Note: the PDK is modified. The flow below ran on IHP SG13G2 with a modified .lib file, in which the cells' delays, pin capacitances and power were randomly rescaled. The results are therefore not those of the original IHP SG13G2. The other PDK files (.lef, .gds, wire RC) are unchanged.

$ cat src/rtl/dma_pkg.sv
// dma_pkg: shared state type, priority-mode constants and round-robin helper
// for the DMA write arbiter.
package dma_pkg;
    typedef enum logic {ARB_IDLE, ARB_GRANT} arb_state_e;
    localparam logic PRIO_RR    = 1'b0;
    localparam logic PRIO_FIXED = 1'b1;
    localparam int   MAX_CH     = 8;
    // Returns {valid, index} of the first request after ptr, wrapping at n.
    function automatic logic [3:0] rr_pick(input logic [MAX_CH-1:0] req, input logic [2:0] ptr, input int n);
        logic [3:0] res;
        logic [2:0] c;
        res = '0;
        for (int d = MAX_CH; d >= 1; d--) begin
            if (d <= n) begin
                c = 3'((int'(ptr) + d) % n);
                if (req[c]) res = {1'b1, c};
            end
        end
        return res;
    endfunction
endpackage

$ cat src/rtl/dma_arb_picker.sv
// dma_arb_picker: combinational winner selection; fixed priority is a
// round-robin search that starts just after the last channel.
module dma_arb_picker
    import dma_pkg::*;
#(
    parameter int N_CH = 3,
    parameter int IW   = $clog2(N_CH)
) (
    input  logic [N_CH-1:0] req_i,
    input  logic [IW-1:0]   ptr_i,
    input  logic            mode_i,
    output logic [IW-1:0]   idx_o,
    output logic            valid_o
);
    logic [3:0] pick;
    always_comb pick = rr_pick(MAX_CH'(req_i), mode_i == PRIO_FIXED ? 3'(N_CH - 1) : 3'(ptr_i), N_CH);
    assign idx_o   = IW'(pick[2:0]);
    assign valid_o = pick[3];
endmodule

$ cat src/rtl/dma_wr_arbiter.sv
// dma_wr_arbiter: N-channel Avalon-MM write arbiter onto one SDRAM write port
// with round-robin/fixed priority, per-channel base offset, burst lock and beat counters.
module dma_wr_arbiter
    import dma_pkg::*;
#(
    parameter int N_CH      = 3,
    parameter int DATA_W    = 128,
    parameter int ADR_W     = 28,
    parameter int BURST_MAX = 16,
    parameter int CNT_W     = 16,
    localparam int IW       = $clog2(N_CH)
) (
    input  logic                  clk_i,
    input  logic                  rst_i,
    input  logic                  prio_mode_i,
    input  logic [N_CH*DATA_W-1:0] ch_data_i,
    input  logic [N_CH*ADR_W-1:0] ch_adr_i,
    input  logic [N_CH*ADR_W-1:0] ch_base_i,
    input  logic [N_CH-1:0]       ch_wr_i,
    output logic [N_CH-1:0]       ch_waitreq_o,
    output logic [DATA_W-1:0]     sdram_writedata_o,
    output logic [ADR_W-1:0]      sdram_address_o,
    output logic                  sdram_write_o,
    input  logic                  sdram_waitrequest_i,
    output logic [IW-1:0]         grant_idx_o,
    output logic [N_CH*CNT_W-1:0] beat_cnt_o
);
    arb_state_e       state_q;
    logic [IW-1:0]    grant_q, ptr_q, pick_idx;
    logic             pick_valid, wr_g, accept, release_g;
    logic [7:0]       burst_q, burst_d;
    logic [CNT_W-1:0] beat_q [N_CH];

    dma_arb_picker #(.N_CH(N_CH), .IW(IW)) u_picker (
        .req_i   (ch_wr_i),
        .ptr_i   (ptr_q),
        .mode_i  (prio_mode_i),
        .idx_o   (pick_idx),
        .valid_o (pick_valid)
    );

    // A stalled beat keeps ch_wr high, so it can never satisfy either release condition.
    always_comb begin
        wr_g      = state_q == ARB_GRANT && ch_wr_i[grant_q];
        accept    = wr_g && !sdram_waitrequest_i;
        burst_d   = accept ? burst_q + 8'd1 : burst_q;
        release_g = state_q == ARB_GRANT && (!ch_wr_i[grant_q] || (accept && burst_d == 8'(BURST_MAX)));
        ch_waitreq_o = '1;
        if (state_q == ARB_GRANT) ch_waitreq_o[grant_q] = sdram_waitrequest_i;
    end

    assign sdram_write_o     = wr_g;
    assign sdram_writedata_o = ch_data_i[int'(grant_q)*DATA_W +: DATA_W];
    assign sdram_address_o   = ch_adr_i[int'(grant_q)*ADR_W +: ADR_W] + ch_base_i[int'(grant_q)*ADR_W +: ADR_W];
    assign grant_idx_o       = grant_q;

    for (genvar i = 0; i < N_CH; i++) begin : g_cnt
        assign beat_cnt_o[i*CNT_W +: CNT_W] = beat_q[i];
    end

    always_ff @(posedge clk_i or posedge rst_i) begin
        if (rst_i) begin
            state_q <= ARB_IDLE;
            grant_q <= '0;
            ptr_q   <= IW'(N_CH - 1);
            burst_q <= '0;
            for (int i = 0; i < N_CH; i++) beat_q[i] <= '0;
        end else if (state_q == ARB_IDLE) begin
            if (pick_valid) begin
                grant_q <= pick_idx;
                state_q <= ARB_GRANT;
            end
        end else begin
            burst_q <= release_g ? '0 : burst_d;
            if (accept) beat_q[grant_q] <= beat_q[grant_q] + CNT_W'(1);
            if (release_g) begin
                state_q <= ARB_IDLE;
                ptr_q   <= grant_q;
            end
        end
    end
endmodule

$ cat config.mk
export PLATFORM = ihp-sg13g2
export DESIGN_NAME = dma_wr_arbiter
export DESIGN_NICKNAME = d
export VERILOG_FILES = /design/src/rtl/dma_pkg.sv /design/src/rtl/dma_arb_picker.sv /design/src/rtl/dma_wr_arbiter.sv
export SDC_FILE = /design/constraint.sdc
export NUM_CORES = 1
export LEC_CHECK = 0
export BUFFER_PORTS_ARGS = -buffer_cell sg13g2_buf_2
export CORE_AREA = 25 25 236 239
export CTS_CLUSTER_DIAMETER = 200
export DETAILED_ROUTE_END_ITERATION = 8
export DIE_AREA = 0 0 261 264
export LIB_FILES = /design/modified/sg13g2_stdcell_typ_1p20V_25C.lib
export PLACE_DENSITY = 0.65
export RECOVER_POWER = 25
export SYNTH_ARGS = -nofsm -noshare
export SYNTH_HDL_FRONTEND = slang
export SYNTH_HIERARCHICAL = 1
export SYNTH_SLANG_ARGS = --single-unit
$ cat constraint.sdc
create_clock -name clk_i -period 4.3 [get_ports clk_i]
set_clock_uncertainty 0.15 [all_clocks]
set_input_delay 0.215 -clock clk_i [delete_from_list [all_inputs] [get_ports clk_i]]
set_output_delay 0.215 -clock clk_i [all_outputs]
set_load 0.02 [all_outputs]
$ cat ihp-sg13g2_excerpts/config.mk
# Excerpt of ihp-sg13g2/config.mk
# A value set with ?= is a default, which the design's own settings replace.
export DONT_USE_CELLS += \
sg13g2_lgcp_1 \
sg13g2_sighold \
sg13g2_slgcp_1 \
sg13g2_dfrbp_2
export MIN_ROUTING_LAYER    ?= Metal2
export MAX_ROUTING_LAYER    ?= Metal5
$ cat ihp-sg13g2_excerpts/tech.lef
# Excerpt of ihp-sg13g2/lef/sg13g2_tech.lef
LAYER Metal1
  TYPE ROUTING ;
  DIRECTION HORIZONTAL ;
  PITCH 0.42 ;
  WIDTH 0.16 ;
END Metal1
LAYER Metal2
  TYPE ROUTING ;
  DIRECTION VERTICAL ;
  PITCH 0.48 ;
  WIDTH 0.20 ;
END Metal2
LAYER Metal3
  TYPE ROUTING ;
  DIRECTION HORIZONTAL ;
  PITCH 0.42 ;
  WIDTH 0.20 ;
END Metal3
LAYER Metal4
  TYPE ROUTING ;
  DIRECTION VERTICAL ;
  PITCH 0.48 ;
  WIDTH 0.20 ;
END Metal4
LAYER Metal5
  TYPE ROUTING ;
  DIRECTION HORIZONTAL ;
  PITCH 0.42 ;
  WIDTH 0.20 ;
END Metal5
# Excerpt of ihp-sg13g2/lef/sg13g2_stdcell.lef
SITE CoreSite
  CLASS CORE ;
  SIZE 0.48 BY 3.78 ;
END CoreSite
$ cat ihp-sg13g2_excerpts/setRC.tcl
# Excerpt of ihp-sg13g2/setRC.tcl
# Resistance in kohm and capacitance in pF, per um of wire. Final timing uses extracted values instead.
set_layer_rc -layer Metal2 -resistance 2.53519E-03 -capacitance 1.69121E-04
set_layer_rc -layer Metal3 -resistance 1.54329E-03 -capacitance 1.82832E-04
set_layer_rc -layer Metal4 -resistance 6.31424E-04 -capacitance 1.66454E-04
set_layer_rc -layer Metal5 -resistance 6.84051E-04 -capacitance 8.57431E-05
set_wire_rc -signal -resistance 2.07259E-03 -capacitance 1.73072E-04
set_wire_rc -clock -resistance 2.48603E-03 -capacitance 1.44812E-04
$ cat ihp-sg13g2_excerpts/modified/cells.lib
/* modified .lib: these are not the original PDK's values */
/* An excerpt, not the whole library; the values are the modified ones that the flow read. Cells:
   for some kinds of gate, the type with the most total area after synthesis (run 1). It also covers
   part of the worst setup path after layout (run 1). Delay tables are given for some arcs of that
   path, cut to the rows and columns near its slews and loads. Where several tables fit an arc's
   edges, the slowest sets its delay; tables that set no delay on this path are left out. Further
   tables are examples, with their first few index points only. Other cells, attributes and tables
   are omitted. */
/* /design/modified/sg13g2_stdcell_typ_1p20V_25C.lib (modified) */
library (sg13g2_stdcell_typ_1p20V_25C) {
  delay_model : table_lookup;
  capacitive_load_unit (1,pf);
  leakage_power_unit : "1pW";
  time_unit : "1ns";
  voltage_unit : "1V";
  nom_voltage : 1.2;
  power_lut_template (POWER_7x7ds1) {
    variable_1 : input_transition_time;
    variable_2 : total_output_net_capacitance;
  }
  lu_table_template (TIMING_DELAY_7x7ds1) {
    variable_1 : input_net_transition;
    variable_2 : total_output_net_capacitance;
  }
  power_lut_template (passive_POWER_7x1ds1) {
    variable_1 : input_transition_time;
  }
  cell (sg13g2_a21oi_1) {
    area : 9.072;
    cell_leakage_power : 88.1473;
    pin (Y) {
      direction : "output";
      function : "!((A1*A2)+B1)";
    }
    pin (A1) {
      direction : "input";
      capacitance : 0.00259197;
      rise_capacitance : 0.00256789;
      fall_capacitance : 0.00261605;
    }
    pin (A2) {
      direction : "input";
      capacitance : 0.00262256;
      rise_capacitance : 0.00266241;
      fall_capacitance : 0.00258272;
    }
    pin (B1) {
      direction : "input";
      capacitance : 0.00247533;
      rise_capacitance : 0.00253597;
      fall_capacitance : 0.0024147;
    }
  }
  cell (sg13g2_a221oi_1) {
    area : 14.5152;
    pin (Y) {
      direction : "output";
      function : "!((A1*A2)+(B1*B2)+C1)";
      timing () {
        related_pin : "A1";
        timing_sense : negative_unate;
        timing_type : combinational;
        when : "(A2 * B1 * !B2 * !C1)";
        cell_rise (TIMING_DELAY_7x7ds1) {
          index_1 ("0.0966, 0.174, 0.3294");
          index_2 ("0.001, 0.0234");
          values ( \
            "0.171624, 0.429006", \
            "0.19661, 0.458156", \
            "0.232485, 0.510479" \
          );
        }
      }
    }
    pin (A1) {
      direction : "input";
      capacitance : 0.00255123;
      rise_capacitance : 0.00252947;
      fall_capacitance : 0.00257299;
    }
    pin (A2) {
      direction : "input";
      capacitance : 0.00258212;
      rise_capacitance : 0.00262365;
      fall_capacitance : 0.0025406;
    }
    pin (B1) {
      direction : "input";
      capacitance : 0.0025151;
      rise_capacitance : 0.00250794;
      fall_capacitance : 0.00252225;
    }
    pin (B2) {
      direction : "input";
      capacitance : 0.00259771;
      rise_capacitance : 0.00265331;
      fall_capacitance : 0.00254211;
    }
    pin (C1) {
      direction : "input";
      capacitance : 0.00245607;
      rise_capacitance : 0.0025227;
      fall_capacitance : 0.00238945;
    }
  }
  cell (sg13g2_and2_1) {
    area : 9.072;
    cell_leakage_power : 52.2918;
    pin (X) {
      direction : "output";
      function : "(A*B)";
      timing () {
        related_pin : "A";
        timing_sense : positive_unate;
        timing_type : combinational;
        cell_rise (TIMING_DELAY_7x7ds1) {
          index_1 ("0.0186, 0.0966, 0.174");
          index_2 ("0.001, 0.0234");
          values ( \
            "0.0722643, 0.147239", \
            "0.107351, 0.183387", \
            "0.130376, 0.207313" \
          );
        }
      }
    }
    pin (A) {
      direction : "input";
      capacitance : 0.00226288;
      rise_capacitance : 0.00226449;
      fall_capacitance : 0.00226126;
    }
    pin (B) {
      direction : "input";
      capacitance : 0.00225715;
      rise_capacitance : 0.00230465;
      fall_capacitance : 0.00220964;
    }
  }
  cell (sg13g2_buf_1) {
    area : 7.2576;
    cell_leakage_power : 40.8173;
    pin (X) {
      direction : "output";
      function : "A";
    }
    pin (A) {
      direction : "input";
      capacitance : 0.00199178;
      rise_capacitance : 0.0020176;
      fall_capacitance : 0.00196596;
    }
  }
  cell (sg13g2_buf_8) {
    area : 23.5872;
    pin (X) {
      direction : "output";
      function : "A";
      timing () {
        related_pin : "A";
        timing_sense : positive_unate;
        timing_type : combinational;
        cell_rise (TIMING_DELAY_7x7ds1) {
          index_1 ("0.0186, 0.0966");
          index_2 ("0.001, 0.1872");
          values ( \
            "0.0597813, 0.137721", \
            "0.100236, 0.179434" \
          );
        }
      }
    }
    pin (A) {
      direction : "input";
      capacitance : 0.00753789;
      rise_capacitance : 0.00766379;
      fall_capacitance : 0.00741199;
    }
  }
  cell (sg13g2_dfrbpq_1) {
    area : 48.9888;
    cell_leakage_power : 290.994;
    pin (Q) {
      direction : "output";
      function : "IQ";
    }
    pin (CLK) {
      direction : "input";
      capacitance : 0.00315744;
      rise_capacitance : 0.00338506;
      fall_capacitance : 0.00289187;
      internal_power () {
        rise_power (passive_POWER_7x1ds1) {
          index_1 ("0.0186, 0.0966");
          values ( \
            "0.0148027, 0.0142851" \
          );
        }
      }
    }
    pin (D) {
      direction : "input";
      capacitance : 0.00161837;
      rise_capacitance : 0.00160686;
      fall_capacitance : 0.00162988;
    }
    pin (RESET_B) {
      direction : "input";
      capacitance : 0.00579879;
      rise_capacitance : 0.00581011;
      fall_capacitance : 0.00578935;
    }
    ff (IQ,IQN) {
      clear : "RESET_B'";
      clocked_on : "CLK";
      next_state : "D";
    }
  }
  cell (sg13g2_dfrbpq_2) {
    area : 50.8032;
    pin (Q) {
      direction : "output";
      function : "IQ";
      timing () {
        related_pin : "CLK";
        timing_sense : non_unate;
        timing_type : rising_edge;
        cell_rise (TIMING_DELAY_7x7ds1) {
          index_1 ("0.0186, 0.0966, 0.174");
          index_2 ("0.001, 0.0468, 0.078");
          values ( \
            "0.209349, 0.299056, 0.353505", \
            "0.256285, 0.345981, 0.400389", \
            "0.288394, 0.37807, 0.432426" \
          );
        }
      }
    }
    pin (CLK) {
      direction : "input";
      capacitance : 0.00316813;
      rise_capacitance : 0.00339614;
      fall_capacitance : 0.00290211;
    }
    pin (D) {
      direction : "input";
      capacitance : 0.00162254;
      rise_capacitance : 0.0016112;
      fall_capacitance : 0.00163389;
    }
    pin (RESET_B) {
      direction : "input";
      capacitance : 0.00584902;
      rise_capacitance : 0.00586083;
      fall_capacitance : 0.00583918;
    }
    ff (IQ,IQN) {
      clear : "RESET_B'";
      clocked_on : "CLK";
      next_state : "D";
    }
  }
  cell (sg13g2_inv_1) {
    area : 5.4432;
    cell_leakage_power : 36.5419;
    pin (Y) {
      direction : "output";
      function : "!(A)";
      timing () {
        related_pin : "A";
        timing_sense : negative_unate;
        timing_type : combinational;
        cell_rise (TIMING_DELAY_7x7ds1) {
          index_1 ("0.0186, 0.0966, 0.174");
          index_2 ("0.001, 0.0234");
          values ( \
            "0.0294075, 0.121403", \
            "0.0569618, 0.182152", \
            "0.0707268, 0.230273" \
          );
        }
      }
    }
    pin (A) {
      direction : "input";
      capacitance : 0.00332624;
      rise_capacitance : 0.00338627;
      fall_capacitance : 0.00326622;
    }
  }
  cell (sg13g2_mux2_1) {
    area : 18.144;
    cell_leakage_power : 135.486;
    pin (X) {
      direction : "output";
      function : "(!S*A0)+(S*A1)";
      timing () {
        related_pin : "S";
        timing_sense : negative_unate;
        timing_type : combinational;
        when : "(A0 * !A1)";
        cell_fall (TIMING_DELAY_7x7ds1) {
          index_1 ("0.0186, 0.0966");
          index_2 ("0.001, 0.0234");
          values ( \
            "0.23286, 0.343869", \
            "0.288947, 0.399835" \
          );
        }
      }
      internal_power () {
        related_pin : "S";
        rise_power (POWER_7x7ds1) {
          index_1 ("0.0186, 0.0966, 0.174");
          index_2 ("0.001, 0.0234, 0.039");
          values ( \
            "0.0123444, 0.012862, 0.0128994", \
            "0.0122202, 0.0127116, 0.012791", \
            "0.0121778, 0.0125728, 0.0126566" \
          );
        }
      }
    }
    pin (A0) {
      direction : "input";
      capacitance : 0.00305861;
      rise_capacitance : 0.00310531;
      fall_capacitance : 0.00301189;
    }
    pin (A1) {
      direction : "input";
      capacitance : 0.00317307;
      rise_capacitance : 0.00321959;
      fall_capacitance : 0.00312655;
    }
    pin (S) {
      direction : "input";
      capacitance : 0.00555534;
      rise_capacitance : 0.00560625;
      fall_capacitance : 0.00550443;
    }
  }
  cell (sg13g2_nand2_1) {
    area : 7.2576;
    cell_leakage_power : 29.2484;
    pin (Y) {
      direction : "output";
      function : "!(A*B)";
      timing () {
        related_pin : "A";
        timing_sense : negative_unate;
        timing_type : combinational;
        cell_rise (TIMING_DELAY_7x7ds1) {
          index_1 ("0.0186, 0.0966");
          index_2 ("0.001, 0.0234");
          values ( \
            "0.0399837, 0.152874", \
            "0.0769219, 0.227943" \
          );
        }
      }
    }
    pin (A) {
      direction : "input";
      capacitance : 0.00314566;
      rise_capacitance : 0.00319113;
      fall_capacitance : 0.0031002;
    }
    pin (B) {
      direction : "input";
      capacitance : 0.00324615;
      rise_capacitance : 0.00337467;
      fall_capacitance : 0.00311762;
    }
  }
  cell (sg13g2_nor2b_1) {
    area : 9.072;
    cell_leakage_power : 92.4832;
    pin (Y) {
      direction : "output";
      function : "!(A+!B_N)";
    }
    pin (A) {
      direction : "input";
      capacitance : 0.00344971;
      rise_capacitance : 0.00353691;
      fall_capacitance : 0.0033625;
    }
    pin (B_N) {
      direction : "input";
      capacitance : 0.0026738;
      rise_capacitance : 0.00270943;
      fall_capacitance : 0.00263817;
    }
  }
  cell (sg13g2_nor3_2) {
    area : 16.3296;
    pin (Y) {
      direction : "output";
      function : "!(A+B+C)";
      timing () {
        related_pin : "A";
        timing_sense : negative_unate;
        timing_type : combinational;
        cell_fall (TIMING_DELAY_7x7ds1) {
          index_1 ("0.0186, 0.0966");
          index_2 ("0.001, 0.0468");
          values ( \
            "0.0530705, 0.163771", \
            "0.114359, 0.259109" \
          );
        }
      }
    }
    pin (A) {
      direction : "input";
      capacitance : 0.00679643;
      rise_capacitance : 0.00671881;
      fall_capacitance : 0.00687405;
    }
    pin (B) {
      direction : "input";
      capacitance : 0.00678712;
      rise_capacitance : 0.00678518;
      fall_capacitance : 0.00678906;
    }
    pin (C) {
      direction : "input";
      capacitance : 0.00657478;
      rise_capacitance : 0.00677692;
      fall_capacitance : 0.00637264;
    }
  }
  cell (sg13g2_o21ai_1) {
    area : 9.072;
    cell_leakage_power : 93.7136;
    pin (Y) {
      direction : "output";
      function : "!((A1+A2)*B1)";
      timing () {
        related_pin : "A1";
        timing_sense : negative_unate;
        timing_type : combinational;
        cell_rise (TIMING_DELAY_7x7ds1) {
          index_1 ("0.0186, 0.0966, 0.174");
          index_2 ("0.001, 0.0234");
          values ( \
            "0.0862255, 0.288479", \
            "0.122999, 0.330281", \
            "0.14691, 0.366057" \
          );
        }
      }
      internal_power () {
        related_pin : "B1";
        rise_power (POWER_7x7ds1) {
          index_1 ("0.0186, 0.0966, 0.174");
          index_2 ("0.001, 0.0234, 0.039");
          values ( \
            "0.00226124, 0.00294696, 0.00293678", \
            "0.00205646, 0.00263182, 0.00268385", \
            "0.00225444, 0.00243867, 0.00262073" \
          );
        }
      }
    }
    pin (A1) {
      direction : "input";
      capacitance : 0.00367499;
      rise_capacitance : 0.00377596;
      fall_capacitance : 0.00357402;
    }
    pin (A2) {
      direction : "input";
      capacitance : 0.00364125;
      rise_capacitance : 0.00384502;
      fall_capacitance : 0.00343749;
    }
    pin (B1) {
      direction : "input";
      capacitance : 0.0034985;
      rise_capacitance : 0.00359659;
      fall_capacitance : 0.00340041;
    }
  }
  cell (sg13g2_or2_1) {
    area : 9.072;
    cell_leakage_power : 57.4475;
    pin (X) {
      direction : "output";
      function : "(A+B)";
    }
    pin (A) {
      direction : "input";
      capacitance : 0.00286375;
      rise_capacitance : 0.00285279;
      fall_capacitance : 0.0028747;
    }
    pin (B) {
      direction : "input";
      capacitance : 0.00266466;
      rise_capacitance : 0.00272479;
      fall_capacitance : 0.00260451;
    }
  }
  cell (sg13g2_or4_1) {
    area : 14.5152;
    pin (X) {
      direction : "output";
      function : "(A+B+C+D)";
      timing () {
        related_pin : "B";
        timing_sense : positive_unate;
        timing_type : combinational;
        cell_fall (TIMING_DELAY_7x7ds1) {
          index_1 ("0.0186, 0.0966");
          index_2 ("0.001, 0.0234, 0.039");
          values ( \
            "0.366276, 0.541881, 0.62518", \
            "0.419859, 0.595781, 0.679445" \
          );
        }
      }
    }
    pin (A) {
      direction : "input";
      capacitance : 0.00300191;
      rise_capacitance : 0.00301718;
      fall_capacitance : 0.00298663;
    }
    pin (B) {
      direction : "input";
      capacitance : 0.00289669;
      rise_capacitance : 0.00293741;
      fall_capacitance : 0.00285599;
    }
    pin (C) {
      direction : "input";
      capacitance : 0.00285869;
      rise_capacitance : 0.00291783;
      fall_capacitance : 0.00279957;
    }
    pin (D) {
      direction : "input";
      capacitance : 0.00276346;
      rise_capacitance : 0.00288442;
      fall_capacitance : 0.00264249;
    }
  }
  cell (sg13g2_xnor2_1) {
    area : 14.5152;
    cell_leakage_power : 87.6452;
    pin (Y) {
      direction : "output";
      function : "!(A^B)";
      timing () {
        related_pin : "A";
        timing_sense : non_unate;
        timing_type : combinational;
        cell_rise (TIMING_DELAY_7x7ds1) {
          index_1 ("0.0186, 0.0966, 0.174");
          index_2 ("0.001, 0.0234");
          values ( \
            "0.109336, 0.374694", \
            "0.164695, 0.439352", \
            "0.199085, 0.495198" \
          );
        }
      }
    }
    pin (A) {
      direction : "input";
      capacitance : 0.0059591;
      rise_capacitance : 0.00599428;
      fall_capacitance : 0.00592392;
    }
    pin (B) {
      direction : "input";
      capacitance : 0.00539361;
      rise_capacitance : 0.00541619;
      fall_capacitance : 0.00537103;
    }
  }
}
# results with the modified .lib
# == Yosys cells after proc, flatten, opt, wreduce, memory -nomap -nowiden ==
# Cells that the tools add are included.
# totals
wordCells,70
in_bits,559
ff_bits,61
out_inout_bits,210
# op_classes
n_mul,1
n_eq_ne,1
bitwise,4
muxes,26
n_reduce_logical,12
n_div,3
n_lt_le_gt_ge,7
shift,3
addsub,6
# op_table
op,n
$shiftx A384 B10 Y128,1
$mod A32 B3 Y32 const B,3
$shiftx A84 B32 Y28,1
$shiftx A84 B8 Y28,1
$bwmux W48,1
$mux W16,3
$bmux W16 S2,1
$demux W16 S2,1
$add A28 B28 Y28,1
$add A16 B1 Y16 const B,1
$mux W8,2
$lt A3 B4 Y1 const B,3
$mux W4,3
$bmux W1 S3,3
$add A3 B2 Y4 const B,2
$add A8 B1 Y8 const B,1
$eq A8 B5 Y1 const B,1
$mux W1,8
$logic_and A1 B1 Y1,6
$reduce_and A2 Y1,3
$mul A2 B3 Y5 const B,1
$add A3 B1 Y4 const B,1
$ge A3 B3 Y1 const B,1
$lt A2 B3 Y1 const B,1
12 further kinds,13

# == Longest topological paths before layout ==
# Gate-level depths: netlist (run 1).
# logic_depth
word_depth,11
mapped_depth,21
ltp_nobuf,13

# == By module ==
# Netlist (run 1), hierarchy kept.
# modules_own_cells
module,area_per_inst_um2,cells_each,seq_area_each_um2,n_inst
dma_wr_arbiter,14846.5,1233,2988.3,1
dma_arb_picker,121.6,13,0.0,1

# == Worst setup path before layout (run 1) ==
# Ideal clock, no wire load.
# synth_path
path_type,flip-flop to output port
from,"register grant_q[1], in the netlist grant_idx_o[1]"
to,output port sdram_address_o[26]
required_time_ns,3.935
setup_slack_ns,0.230
path_stages_with_launch,18
arrival_ns,3.705
cell_sequence,dfrbpq_1 > buf_16 > buf_8 > buf_8 > buf_4 > mux2_1 > a22oi_1 > xor2_1 > nand2_2 > nor3_1 > nand2_1 > nand3_1 > a221oi_1 > or4_1 > buf_2 > a21o_1 > o21ai_1 > xnor2_1
# synth_via
elab_chain_cells,3
# synth_lines
element,line_no,text
from (decl),dma_wr_arbiter.sv:29,"logic [IW-1:0] grant_q, ptr_q, pick_idx;"
from (signal assigned),dma_wr_arbiter.sv:70,grant_q <= pick_idx;
$mul A2 B3 Y5 (*),dma_wr_arbiter.sv:54,assign sdram_address_o = ch_adr_i[int'(grant_q)*ADR_W +: ADR_W] + ch_base_i[int'(grant_q)*ADR_W +: ADR_W];
$shiftx A84 B32 Y28 / $shiftx A84 B8 Y28 (equally long branches),dma_wr_arbiter.sv:54,
$add A28 B28 Y28 (*),dma_wr_arbiter.sv:54,
to (decl),dma_wr_arbiter.sv:22,"output logic [ADR_W-1:0] sdram_address_o,"
# Every way passes the cells marked *; elsewhere a longest branch is shown, timed or not.

# == Worst setup path in the final report (run 1) ==
# layout_path
from,"register grant_q[1], in the netlist grant_idx_o[1]"
to,output port sdram_address_o[6]
# Same word-level chain as after synthesis.

# == Use of the excerpt's cells after synthesis (run 1) ==
# synth_cell_usage
cell_type,n,area_um2
dfrbpq_1,61,2988.3
mux2_1,100,1814.4
o21ai_1,180,1633.0
a21oi_1,157,1424.3
nand2_1,190,1378.9
nor2b_1,140,1270.1
xnor2_1,48,696.7
buf_1,89,645.9
buf_8,12,283.0
inv_1,28,152.4
a221oi_1,6,87.1
and2_1,9,81.6
nor3_2,4,65.3
or2_1,6,54.4
or4_1,2,29.0
other types (24),214,2363.4
total,1246,14968.1

# == Worst setup path after layout (run 1), arc by arc ==
# With extracted wires. A load is pins plus wire; the timer also models wire resistance, so a delay can differ from the table's value at that load.
# layout_path_start
path_type,flip-flop to output port
launch_clk_at_ns,0.2939
# layout_path_arcs
cell_type,pins,edge_in_out,input_wire_delay_ns,input_transition_ns,load_cap_pF,cell_delay_ns,out_arrival_ns
dfrbpq_2,CLK to Q,rise to rise,0.0000,0.0274,0.0291,0.2694,0.5634
buf_8,A to X,rise to rise,0.0004,0.0876,0.0161,0.1020,0.6657
buf_8,A to X,rise to rise,0.0001,0.0263,0.0109,0.0679,0.7336
mux2_1,S to X,rise to fall,0.0001,0.0207,0.0089,0.2736,1.0074
a22oi_1,B1 to Y,fall to rise,0.0001,0.0848,0.0149,0.2132,1.2207
a221oi_1,A1 to Y,rise to fall,0.0003,0.2047,0.0122,0.2308,1.4519
buf_2,A to X,fall to fall,0.0002,0.1786,0.0101,0.1444,1.5965
or4_1,B to X,fall to fall,0.0002,0.0362,0.0121,0.4652,2.0619
a221oi_1,A1 to Y,fall to rise,0.0002,0.1418,0.0044,0.2262,2.2883
buf_2,A to X,rise to rise,0.0000,0.1614,0.0140,0.1438,2.4321
nor3_2,A to Y,rise to fall,0.0002,0.0472,0.0157,0.1151,2.5474
or2_1,B to X,fall to fall,0.0002,0.1767,0.0075,0.3244,2.8720
[4 not listed],-,-,-,-,-,-,-
buf_1,A to X,fall to fall,0.0001,0.0296,0.0039,0.0691,3.2678
buf_1,A to X,fall to fall,0.0000,0.0241,0.0085,0.0786,3.3464
buf_1,A to X,fall to fall,0.0002,0.0377,0.0054,0.0766,3.4232
buf_1,A to X,fall to fall,0.0001,0.0286,0.0068,0.0762,3.4995
buf_1,A to X,fall to fall,0.0001,0.0325,0.0049,0.0730,3.5726
buf_1,A to X,fall to fall,0.0000,0.0270,0.0041,0.0684,3.6410
buf_1,A to X,fall to fall,0.0000,0.0245,0.0049,0.0694,3.7104
buf_1,A to X,fall to fall,0.0001,0.0268,0.0049,0.0703,3.7807
buf_1,A to X,fall to fall,0.0000,0.0267,0.0041,0.0683,3.8491
buf_1,A to X,fall to fall,0.0000,0.0246,0.0070,0.0749,3.9241
xnor2_1,A to Y,fall to rise,0.0001,0.0331,0.0051,0.1687,4.0928
buf_2,A to X,rise to rise,0.0001,0.1930,0.0390,0.1945,4.2874
# layout_path_end
arrival_ns,4.2891
required_time_ns,3.9350
setup_slack_ns,-0.3541

# results with the modified .lib
==> metrics.txt, run 1 <==
status complete, but fails checks; violated checks max-fanout violations, negative setup slack; clock tree buffer depth 2; Max Cap Viol 0; gr usage total 16.0%; Post-Synthesis Cells 1246; Starting Density 33.6%; total number of vias 13600; Final #Nets 2809; worst setup margin -0.354 ns; fin cells 2251; PwrDens 335 nW/um^2; min cycle time layout 4.65 ns; # port buffers 768; actual slew at the worst max-slew pin 0.478 ns; IO Pins 769; fraction of layout instances using a drive strength above 1 36.7%; H-tree depth 4; final instance area 24200 um^2; grt ovf 0; fmax 215 MHz; Hold Crit Class in2async; placed cells 2089; Peak supply drop 11100 uV; area delta synth->final 61.8%; vias in the first global route 13100; DRT iter0 DRCs 1368; Core Area 44500 um^2; CP Data Required Time 3.93 ns; Pins Over Slew Limit 0; DIE HEIGHT 264 um; RSZ-0062 raised after global routing true; Metal4 wire len 7080 um; Routed Metal2 length 37000 um; drt total wl 89000 um; Metal3 routed WL 44400 um; HPWL Detailed 77500 um; TAP cells 0; Final Hold Fails 0; CTS tree done; syn_nets 1805; Netlist cell types 39; Critical Path AT 4.29 ns; Yosys top cell by area dfrbpq_1; setup violators final 12; Clk pin slew, worst setup/hold paths 0.03 ns; router iterations before antenna repair 5; Ys Warns 4; Critical Path Source Type flop; routability congestion estimate 0.748; critical path endpoint category output port; Power Total 8.12 mW; pin count of the biggest net entering global routing 17; Post-CTS Hold Buffers 0; DR DRC count 0; full die area 68900 um^2; Leakage 835 nW; via/cell ratio 6.06; flop and latch count out of synthesis 61; clk sinks 61; post-synthesis sequential area ratio 20.0%; # rows 56; routed wire length per instance 39.5 um; mapped cell area 15000 um^2; FF-to-FF path depth 17; Worst-Skew Late Latency 0.30 ns; top cells by area, synth dfrbpq_1, mux2_1, o21ai_1; RR Startpoint grant_idx_o[0]; slew margin rel. 80.9%; cell area after placement 22300 um^2; Worst Setup Path Type reg2out; number of max-fanout violations in the final report 1; Main synth FF type dfrbpq_1; initial antenna violation count 0; Worst Path Max Fanout 5; Root Driver buf_8; ANT cells 0; Inserted Clock Buffers 17; Final Cycle Share 108%; first-pass GRT wire length 117000 um; worst r2r dst beat_cnt_o[15]; Final Util 54.4%; Yosys top cell area share 20.0%; syn_area_per_cell 12.0 um^2; Worst R2R Setup Slack 0.28 ns; DIE WIDTH 261 um; Antenna Nets Post-Route 0
[critical path: stages, from the launching register on]
cell,delay [ns]
dfrbpq_2,0.27
buf_8,0.10
buf_8,0.07
mux2_1,0.27
a22oi_1,0.21
a221oi_1,0.23
buf_2,0.14
or4_1,0.47
a221oi_1,0.23
buf_2,0.14
nor3_2,0.12
or2_1,0.32
buf_1,0.10
buf_1,0.07
buf_1,0.07
buf_1,0.07
buf_1,0.07
buf_1,0.08
buf_1,0.08
buf_1,0.08
buf_1,0.07
buf_1,0.07
buf_1,0.07
buf_1,0.07
buf_1,0.07
buf_1,0.07
xnor2_1,0.17
buf_2,0.19
[flip-flops by register name, summed over array words and instances, names as in the netlist]
signal and flops:
burst_q 8, ptr_q 2, state_q 1, grant_idx_o 2
beat_cnt_o 48
[through the flow]
stage / TNS [ns] / worst slack, ns / hold WS [ns]
after global routing: -5.78 / -0.560 / 0.163
final: -1.84 / -0.354 / 0.147
after detailed placement: 0 / 0.0498 / 0.229
after floorplan: 0 / 0.230 / 0.193
after CTS: 0 / 0.00314 / 0.159
after global placement: 0 / 0.0806 / 0.214
[routing by layer]
layer / share of wire, % / global-route usage, % / vias up
Metal5: 0.50 / 0.129 / -
Metal4: 8.0 / 1.49 / 35
Metal3: 50 / 28.6 / 803
Metal2: 42 / 34.5 / 6476
Metal1: - / - / 6331
[report_power, final]
| part | internal, mW | switching, mW |
|---|---|---|
| sequential | 1.15 | 0.0344 |
| combinational | 2.59 | 3.59 |
| clock | 0.562 | 0.207 |
[cell families (layout without fill, tap and decap cells)]
logic type | Yosys count | in the layout | share of synthesized area (%)
compound gates | 418 | 418 | 26.5
xor+xnor | 74 | 74 | 7.18
buf+inv | 152 | 1157 | 9.18
flops | 61 | 61 | 20.0
mux | 102 | 102 | 12.4
simple gates | 439 | 439 | 24.8
[timing repair]
action	4_1_cts	5_1_grt
pin swaps	17	34
gates resized for setup	8	38
endpoints found under the setup margin	11	29
setup buffers	112	41
[cells in the final DEF (no fill, tap or decap), types with 8 or more instances in the layout]
cell,instances
buf_2,759
nor2_1,33
o21ai_1,180
mux2_1,100
xnor2_1,48
a21o_1,8
nor2b_1,140
xor2_1,26
nand2_1,189
buf_1,334
buf_8,14
inv_1,31
dfrbpq_1,59
and2_1,9
buf_16,16
a22oi_1,67
a21oi_1,152
[cells in the mapped netlist, types with 6 or more instances]
cell and instances:
nand2_1 190, o21ai_1 180, a21oi_1 157, nor2b_1 140, mux2_1 100, buf_1 89, a22oi_1 67, dfrbpq_1 61
xnor2_1 48, nor2_1 37, inv_1 28, xor2_1 26, buf_2 12, buf_8 12, and2_1 9, buf_4 9
a21o_1 8, nand2b_1 7, nor3_1 7, a221oi_1 6, nand2_2 6, nand3_1 6, or2_1 6
[cell type report]
type / instances / area (um^2)
Fill cell: 2737 / 20300
Multi-Input combinational cell: 1033 / 10700
Timing Repair Buffer: 1108 / 9650
Sequential cell: 61 / 2990
Clock buffer: 17 / 749
Inverter: 29 / 160
Clock inverter: 3 / 16.3
[how the worst max path moves through the flow]
stage                        start                   to  cells past startpoint
floorplan           grant_idx_o[1]  sdram_address_o[26]                     17
global placement    grant_idx_o[1]  sdram_address_o[17]                     15
detailed placement  grant_idx_o[1]  sdram_address_o[17]                     15
CTS                 grant_idx_o[0]  sdram_address_o[26]                     20
global route        grant_idx_o[1]   sdram_address_o[6]                     27
finish              grant_idx_o[1]   sdram_address_o[6]                     27
(Power assumes the default switching activity.)
==> inputs of run 2 (changes only) <==
==> constraint.sdc (replaced) <==
create_clock -name clk_i -period 4.3 [get_ports clk_i]
set_clock_uncertainty 0.15 [all_clocks]
set_input_delay 0.645 -clock clk_i [delete_from_list [all_inputs] [get_ports clk_i]]
set_output_delay 0.645 -clock clk_i [all_outputs]
set_load 0.02 [all_outputs]
# results with the modified .lib
==> metrics.txt, run 2 (synthesis gave the netlist of run 1 again) <==
status complete, but fails checks; violated checks max-fanout violations, negative setup slack; IO Pins 769 (unchanged); Final Util 53.9% (-0.53 points); Hold Crit Class reg2reg; Antenna Nets Post-Route 0 (unchanged); drt total wl 85000 um (-4.5%); pin count of the biggest net entering global routing 17 (unchanged); area delta synth->final 60.2%; ANT cells 0 (unchanged); Worst Path Max Fanout 7 (+2); actual slew at the worst max-slew pin 0.515 ns (+0.0370 ns); Final #Nets 2772 (-1.3%); min cycle time layout 4.72 ns (+0.0668 ns); number of max-fanout violations in the final report 1 (unchanged); worst setup margin -0.421 ns (-0.0668 ns); Max Cap Viol 0 (unchanged); Seq pwr share 14.8% (+0.3 points); DRT iter0 DRCs 1123 (-18%); Clk pin slew, worst setup/hold paths 0.03 ns (about the same); Switch Pwr 3.69 mW (-3.5%); sw frac 46.5% (-0.66 points); critical path endpoint category output port; TAP cells 0 (unchanged); # port buffers 768 (unchanged); setup violators final 12 (unchanged); Peak supply drop 8170 uV (-26%); Inserted Clock Buffers 17 (unchanged); DIE HEIGHT 264 um (unchanged); clock tree buffer depth 2 (unchanged); CP Data Required Time 3.50 ns (-0.43 ns); Metal4 wire len 5140 um (-27%); most frequent cells in the layout buf_2, buf_1, nand2_1; total number of vias 13100 (-4.1%); worst slack at placement -0.235 ns (-0.285 ns); initial antenna violation count 0 (unchanged); Crit-path slowest cell or4_1; vias in the first global route 12900 (-1.3%); HPWL Detailed 76800 um (-0.88%); # rows 56 (unchanged); gr usage total 15.4% (-0.59 points); Critical Path Source Type flop; Root Driver buf_8; full die area 68900 um^2 (unchanged); Worst Setup Path Type reg2out; grt ovf 0 (unchanged); Final Cycle Share 110% (+1.6 points); Pins Over Slew Limit 0 (unchanged); PwrDens 331 nW/um^2 (-1.2%); Worst-Skew Late Latency 0.30 ns (about the same); CTS tree done; clk sinks 61 (unchanged); Leakage 846 nW (+1.3%); router iterations before antenna repair 4 (-1); Critical Path AT 3.93 ns (-0.36 ns); Final Hold Fails 0 (unchanged); fmax 212 MHz (-1.4%); Core Area 44500 um^2 (unchanged); combinational power share 75.6% (-0.4 points); largest stage delay on the critical path 0.46 ns (about the same); DIE WIDTH 261 um (unchanged); routability congestion estimate 0.750 (+0.24%); first-pass GRT wire length 112000 um (-3.8%); RSZ-0062 raised after global routing true; routed wire length per instance 38.4 um (-2.9%); H-tree depth 4 (unchanged); slew margin rel. 79.4% (-1.5 points); Metal3 routed WL 42800 um (-3.7%); share of total power in the clock network 9.6% (about the same); combined area of the multi-input logic cells 10700 um^2 (+0.32%); commonest non-fill, non-tap cell in the layout buf_2; Routed Metal2 length 36300 um (-1.9%); DR DRC count 0 (unchanged); Filler cells 2733 (-0.15%); Pint 4.25 mW (-0.93%); Starting Density 33.6% (unchanged); most numerous cell on the critical path buf_1; max reg flops 48 (unchanged); fraction of layout instances using a drive strength above 1 37.2% (+0.48 points); register area 2990 um^2 (about the same); via/cell ratio 5.91 (-2.5%)
==> run 2: cell count changes in the layout (fill, tap and decap cells not counted), moves of 2 or more <==
cell    previous run  this run
nor3_2             5         8
nor3_1             6         3
buf_2            759       753
buf_16            16        18
buf_8             14        10
buf_1            334       305
==> run 2: critical path: cells and delay by family, from the launching register on <==
kind,cells,cell delay [ns]
AOI/OAI and AO/OA,2,0.39
xor gates and xnor gates,1,0.21
buffers and inverters,23,1.91
DFF,1,0.24
muxes,1,0.27
and+or+nand+nor,3,0.62
==> run 2: final timing paths <==
kind	from	slack [ns]	end	depth (start not counted)
worst max register to register	grant_idx_o[1]	0.19	beat_cnt_o[31]	17
worst min register to register	state_q	0.24	burst_q[7]	1
min in group asynchronous	rst_i	0.69	beat_cnt_o[33]	2
worst min-delay path	state_q	0.24	burst_q[7]	1
worst max-delay path	grant_idx_o[1]	-0.42	sdram_address_o[5]	30
max in group asynchronous	rst_i	2.67	burst_q[2]	4
==> run 2: through the flow <==
| step | hold WS (ns) | TNS [ns] | power (mW) | instance area (um^2) | cells |
|---|---|---|---|---|---|
| 2_1_floorplan | 0.193 | -0.238 | 4.62 | 15000 | 1246 |
| 3_3_place_gp | 0.223 | -1.56 | 6.76 | 22800 | 2143 |
| 3_5_place_dp | 0.217 | -1.98 | 6.83 | 22800 | 2143 |
| 4_1_cts | 0.239 | -1.46 | 7.76 | 23800 | 2183 |
| 5_1_grt | 0.257 | -6.63 | 8.41 | 24000 | 2214 |
| 6_report | 0.236 | -2.33 | 7.95 | 24000 | 2214 |
==> run 2: repair_timing <==
item                                    in CTS  in global routing
endpoints found under the setup margin      21                 27
hold buffers                                 0                  0
pin swaps                                   41                 19
gates resized for setup                     24                 13
gates cloned                                 0                  0
setup buffers                               20                 35
==> run 2: routing by layer <==
metal	vias up	part of all wire (%)	global-route usage (%)
Metal1	6261	-	-
Metal5	-	0.91	0.453
Metal3	557	50	27.9
Metal4	38	6.0	1.26
Metal2	6223	43	32.5
==> run 2: power groups by stage <==
stage / Sequential (mW) / Combinational [mW] / Clock (mW)
2_1_floorplan: 1.20 / 3.42 / 0
3_3_place_gp: 1.18 / 5.58 / 0
3_5_place_dp: 1.18 / 5.65 / 0
4_1_cts: 1.17 / 5.81 / 0.772
5_1_grt: 1.18 / 6.44 / 0.794
6_report: 1.17 / 6.01 / 0.763
==> run 2: final cells by class <==
| cell class | count | area share [%] |
|---|---|---|
| clock buffers | 17 | 3.12 |
| clock inverters | 3 | 0.0681 |
| inverters | 29 | 0.666 |
| multi-input cells | 1033 | 44.6 |
| flip-flops and latches | 61 | 12.5 |
| repair buffers | 1071 | 39.1 |
==> inputs of run 3 (changes only) <==
==> constraint.sdc (replaced) <==
create_clock -name clk_i -period 5.4 [get_ports clk_i]
set_clock_uncertainty 0.15 [all_clocks]
set_input_delay 0.81 -clock clk_i [delete_from_list [all_inputs] [get_ports clk_i]]
set_output_delay 0.81 -clock clk_i [all_outputs]
set_load 0.02 [all_outputs]
# results with the modified .lib
==> metrics.txt, run 3 (synthesis gave the netlist of run 1 again) <==
status complete, but fails checks; violated checks max-fanout violations; min cycle time layout 5.26 ns; Antenna Nets Post-Route 0 (unchanged); Post-CTS Hold Buffers 0 (unchanged); Hold Crit Class reg2reg; max reg flops 48 (unchanged); CTS tree done; routability congestion estimate 0.747 (-0.40%); Worst-Skew Late Latency 0.30 ns (about the same); PwrDens 262 nW/um^2 (-21%); Inserted Clock Buffers 17 (unchanged); Starting Density 33.6% (unchanged); FF-to-FF path depth 15 (-2); H-tree depth 4 (unchanged); Peak supply drop 9550 uV (+17%); hold slack final 0.229 ns (-0.00658 ns); CP Data Required Time 4.44 ns (+0.94 ns); placed cells 2044 (-4.6%); largest stage delay on the critical path 0.45 ns (about the same); grt ovf 0 (unchanged); Max Cap Viol 0 (unchanged); cell area after placement 21900 um^2 (-3.9%); RSZ-0062 raised after global routing true; clk sinks 61 (unchanged); ANT cells 0 (unchanged); critical path endpoint category output port; Core Area 44500 um^2 (unchanged); DIE WIDTH 261 um (unchanged); fin cells 2122 (-4.2%); slew margin rel. 76.8% (-2.6 points); setup violators final 0 (-12); DR DRC count 0 (unchanged); Clk pin slew, worst setup/hold paths 0.03 ns (about the same); most frequent cells in the layout buf_2, buf_1, nand2_1; # port buffers 768 (unchanged); crit path launch ch_adr_i[57]; via/cell ratio 5.89 (-0.21%); Final Hold Fails 0 (unchanged); Critical Path AT 4.30 ns (+0.37 ns); Filler cells 2789 (+2.0%); number of max-fanout violations in the final report 1 (unchanged); DRT iter0 DRCs 1015 (-9.6%); Pins Over Slew Limit 0 (unchanged); Root Driver buf_8; Hold Crit Depth 1 (unchanged); initial antenna violation count 0 (unchanged); actual slew at the worst max-slew pin 0.582 ns (+0.0664 ns); RR Startpoint grant_idx_o[1]; Leakage 879 nW (+3.9%); fmax 190 MHz; TAP cells 0 (unchanged); clock tree buffer depth 2 (unchanged); # rows 56 (unchanged); first-pass GRT wire length 111000 um (-0.80%); router iterations before antenna repair 5 (+1); drt total wl 85100 um (about the same); gr usage total 15.4% (-0.028 points); most numerous cell on the critical path buf_1; vias in the first global route 12300 (-4.9%); Final Cycle Share 97.5%; routed wire length per instance 40.1 um (+4.4%); register area 2990 um^2 (unchanged); IO Pins 769 (unchanged); HPWL Detailed 76700 um (-0.11%); Final Util 51.8% (-2.1 points); Worst Setup Path Type in2out; final instance area 23100 um^2 (-3.8%); commonest non-fill, non-tap cell in the layout buf_2; fraction of layout instances using a drive strength above 1 37.0% (-0.18 points); Crit-path slowest cell or4_1; total number of vias 12500 (-4.4%); combined area of the multi-input logic cells 10600 um^2 (-0.53%); Final #Nets 2680 (-3.3%); Worst Path Max Fanout 3 (-4); full die area 68900 um^2 (unchanged); Critical Path Source Type input pin; Worst Min Path Start state_q; area delta synth->final 54.1%; pin count of the biggest net entering global routing 17 (unchanged); DIE HEIGHT 264 um (unchanged)
-- run 3: path summary, 6_finish.rpt --
kind                                      endpoint  slack, ns
min in group asynchronous               burst_q[6]       0.83
worst min register to register          burst_q[7]       0.23
max in group asynchronous           beat_cnt_o[44]       3.38
worst max-delay path            sdram_address_o[5]       0.14
worst max register to register      beat_cnt_o[47]       0.94
worst min-delay path                    burst_q[7]       0.23
-- run 3: what timing repair did --
action / in CTS / in global routing
pin swaps: 7 / 32
endpoints found under the setup margin: 4 / 12
setup buffers: 29 / 30
resized for setup: 3 / 17
gates cloned: 0 / 0
-- run 3: cell type report --
cell class,instances,share of cell area [%]
clock inverter,3,0.0708
inverter,29,0.692
multi-input combinational,1033,46.1
sequential,61,13.0
clock buffer,17,3.25
timing repair buffer,979,36.9
-- run 3: critical path, delay by kind of cell --
kind | cells | cell delay [ns]
buf+inv | 24 | 1.87
compound gates | 3 | 0.68
simple gates | 2 | 0.53
xor+xnor | 1 | 0.24
mux | 1 | 0.18
-- run 3: layer usage --
metal   up-vias  part of all wire (%)  wire, um  global-route usage, %
Metal4       20                   6.0      5100                   1.14
Metal5        -                  0.57       489                  0.229
Metal2     5904                    43     36500                   32.9
Metal3      512                    50     43000                   27.8
Metal1     6073                     -         -                      -
-- run 3: per-stage QoR --
step                TNS, ns  worst slack [ns]  power (mW)
global route         -0.116           -0.0735        6.39
finish                    0             0.136        6.05
floorplan                 0             0.581        3.67
detailed placement        0             0.122        5.20
global placement          0             0.145        5.16
CTS                       0            0.0331        5.91
-- run 3: power by group --
group          internal (mW)  switching, mW
clock network          0.448          0.162
registers              0.911         0.0231
logic                   1.81           2.70
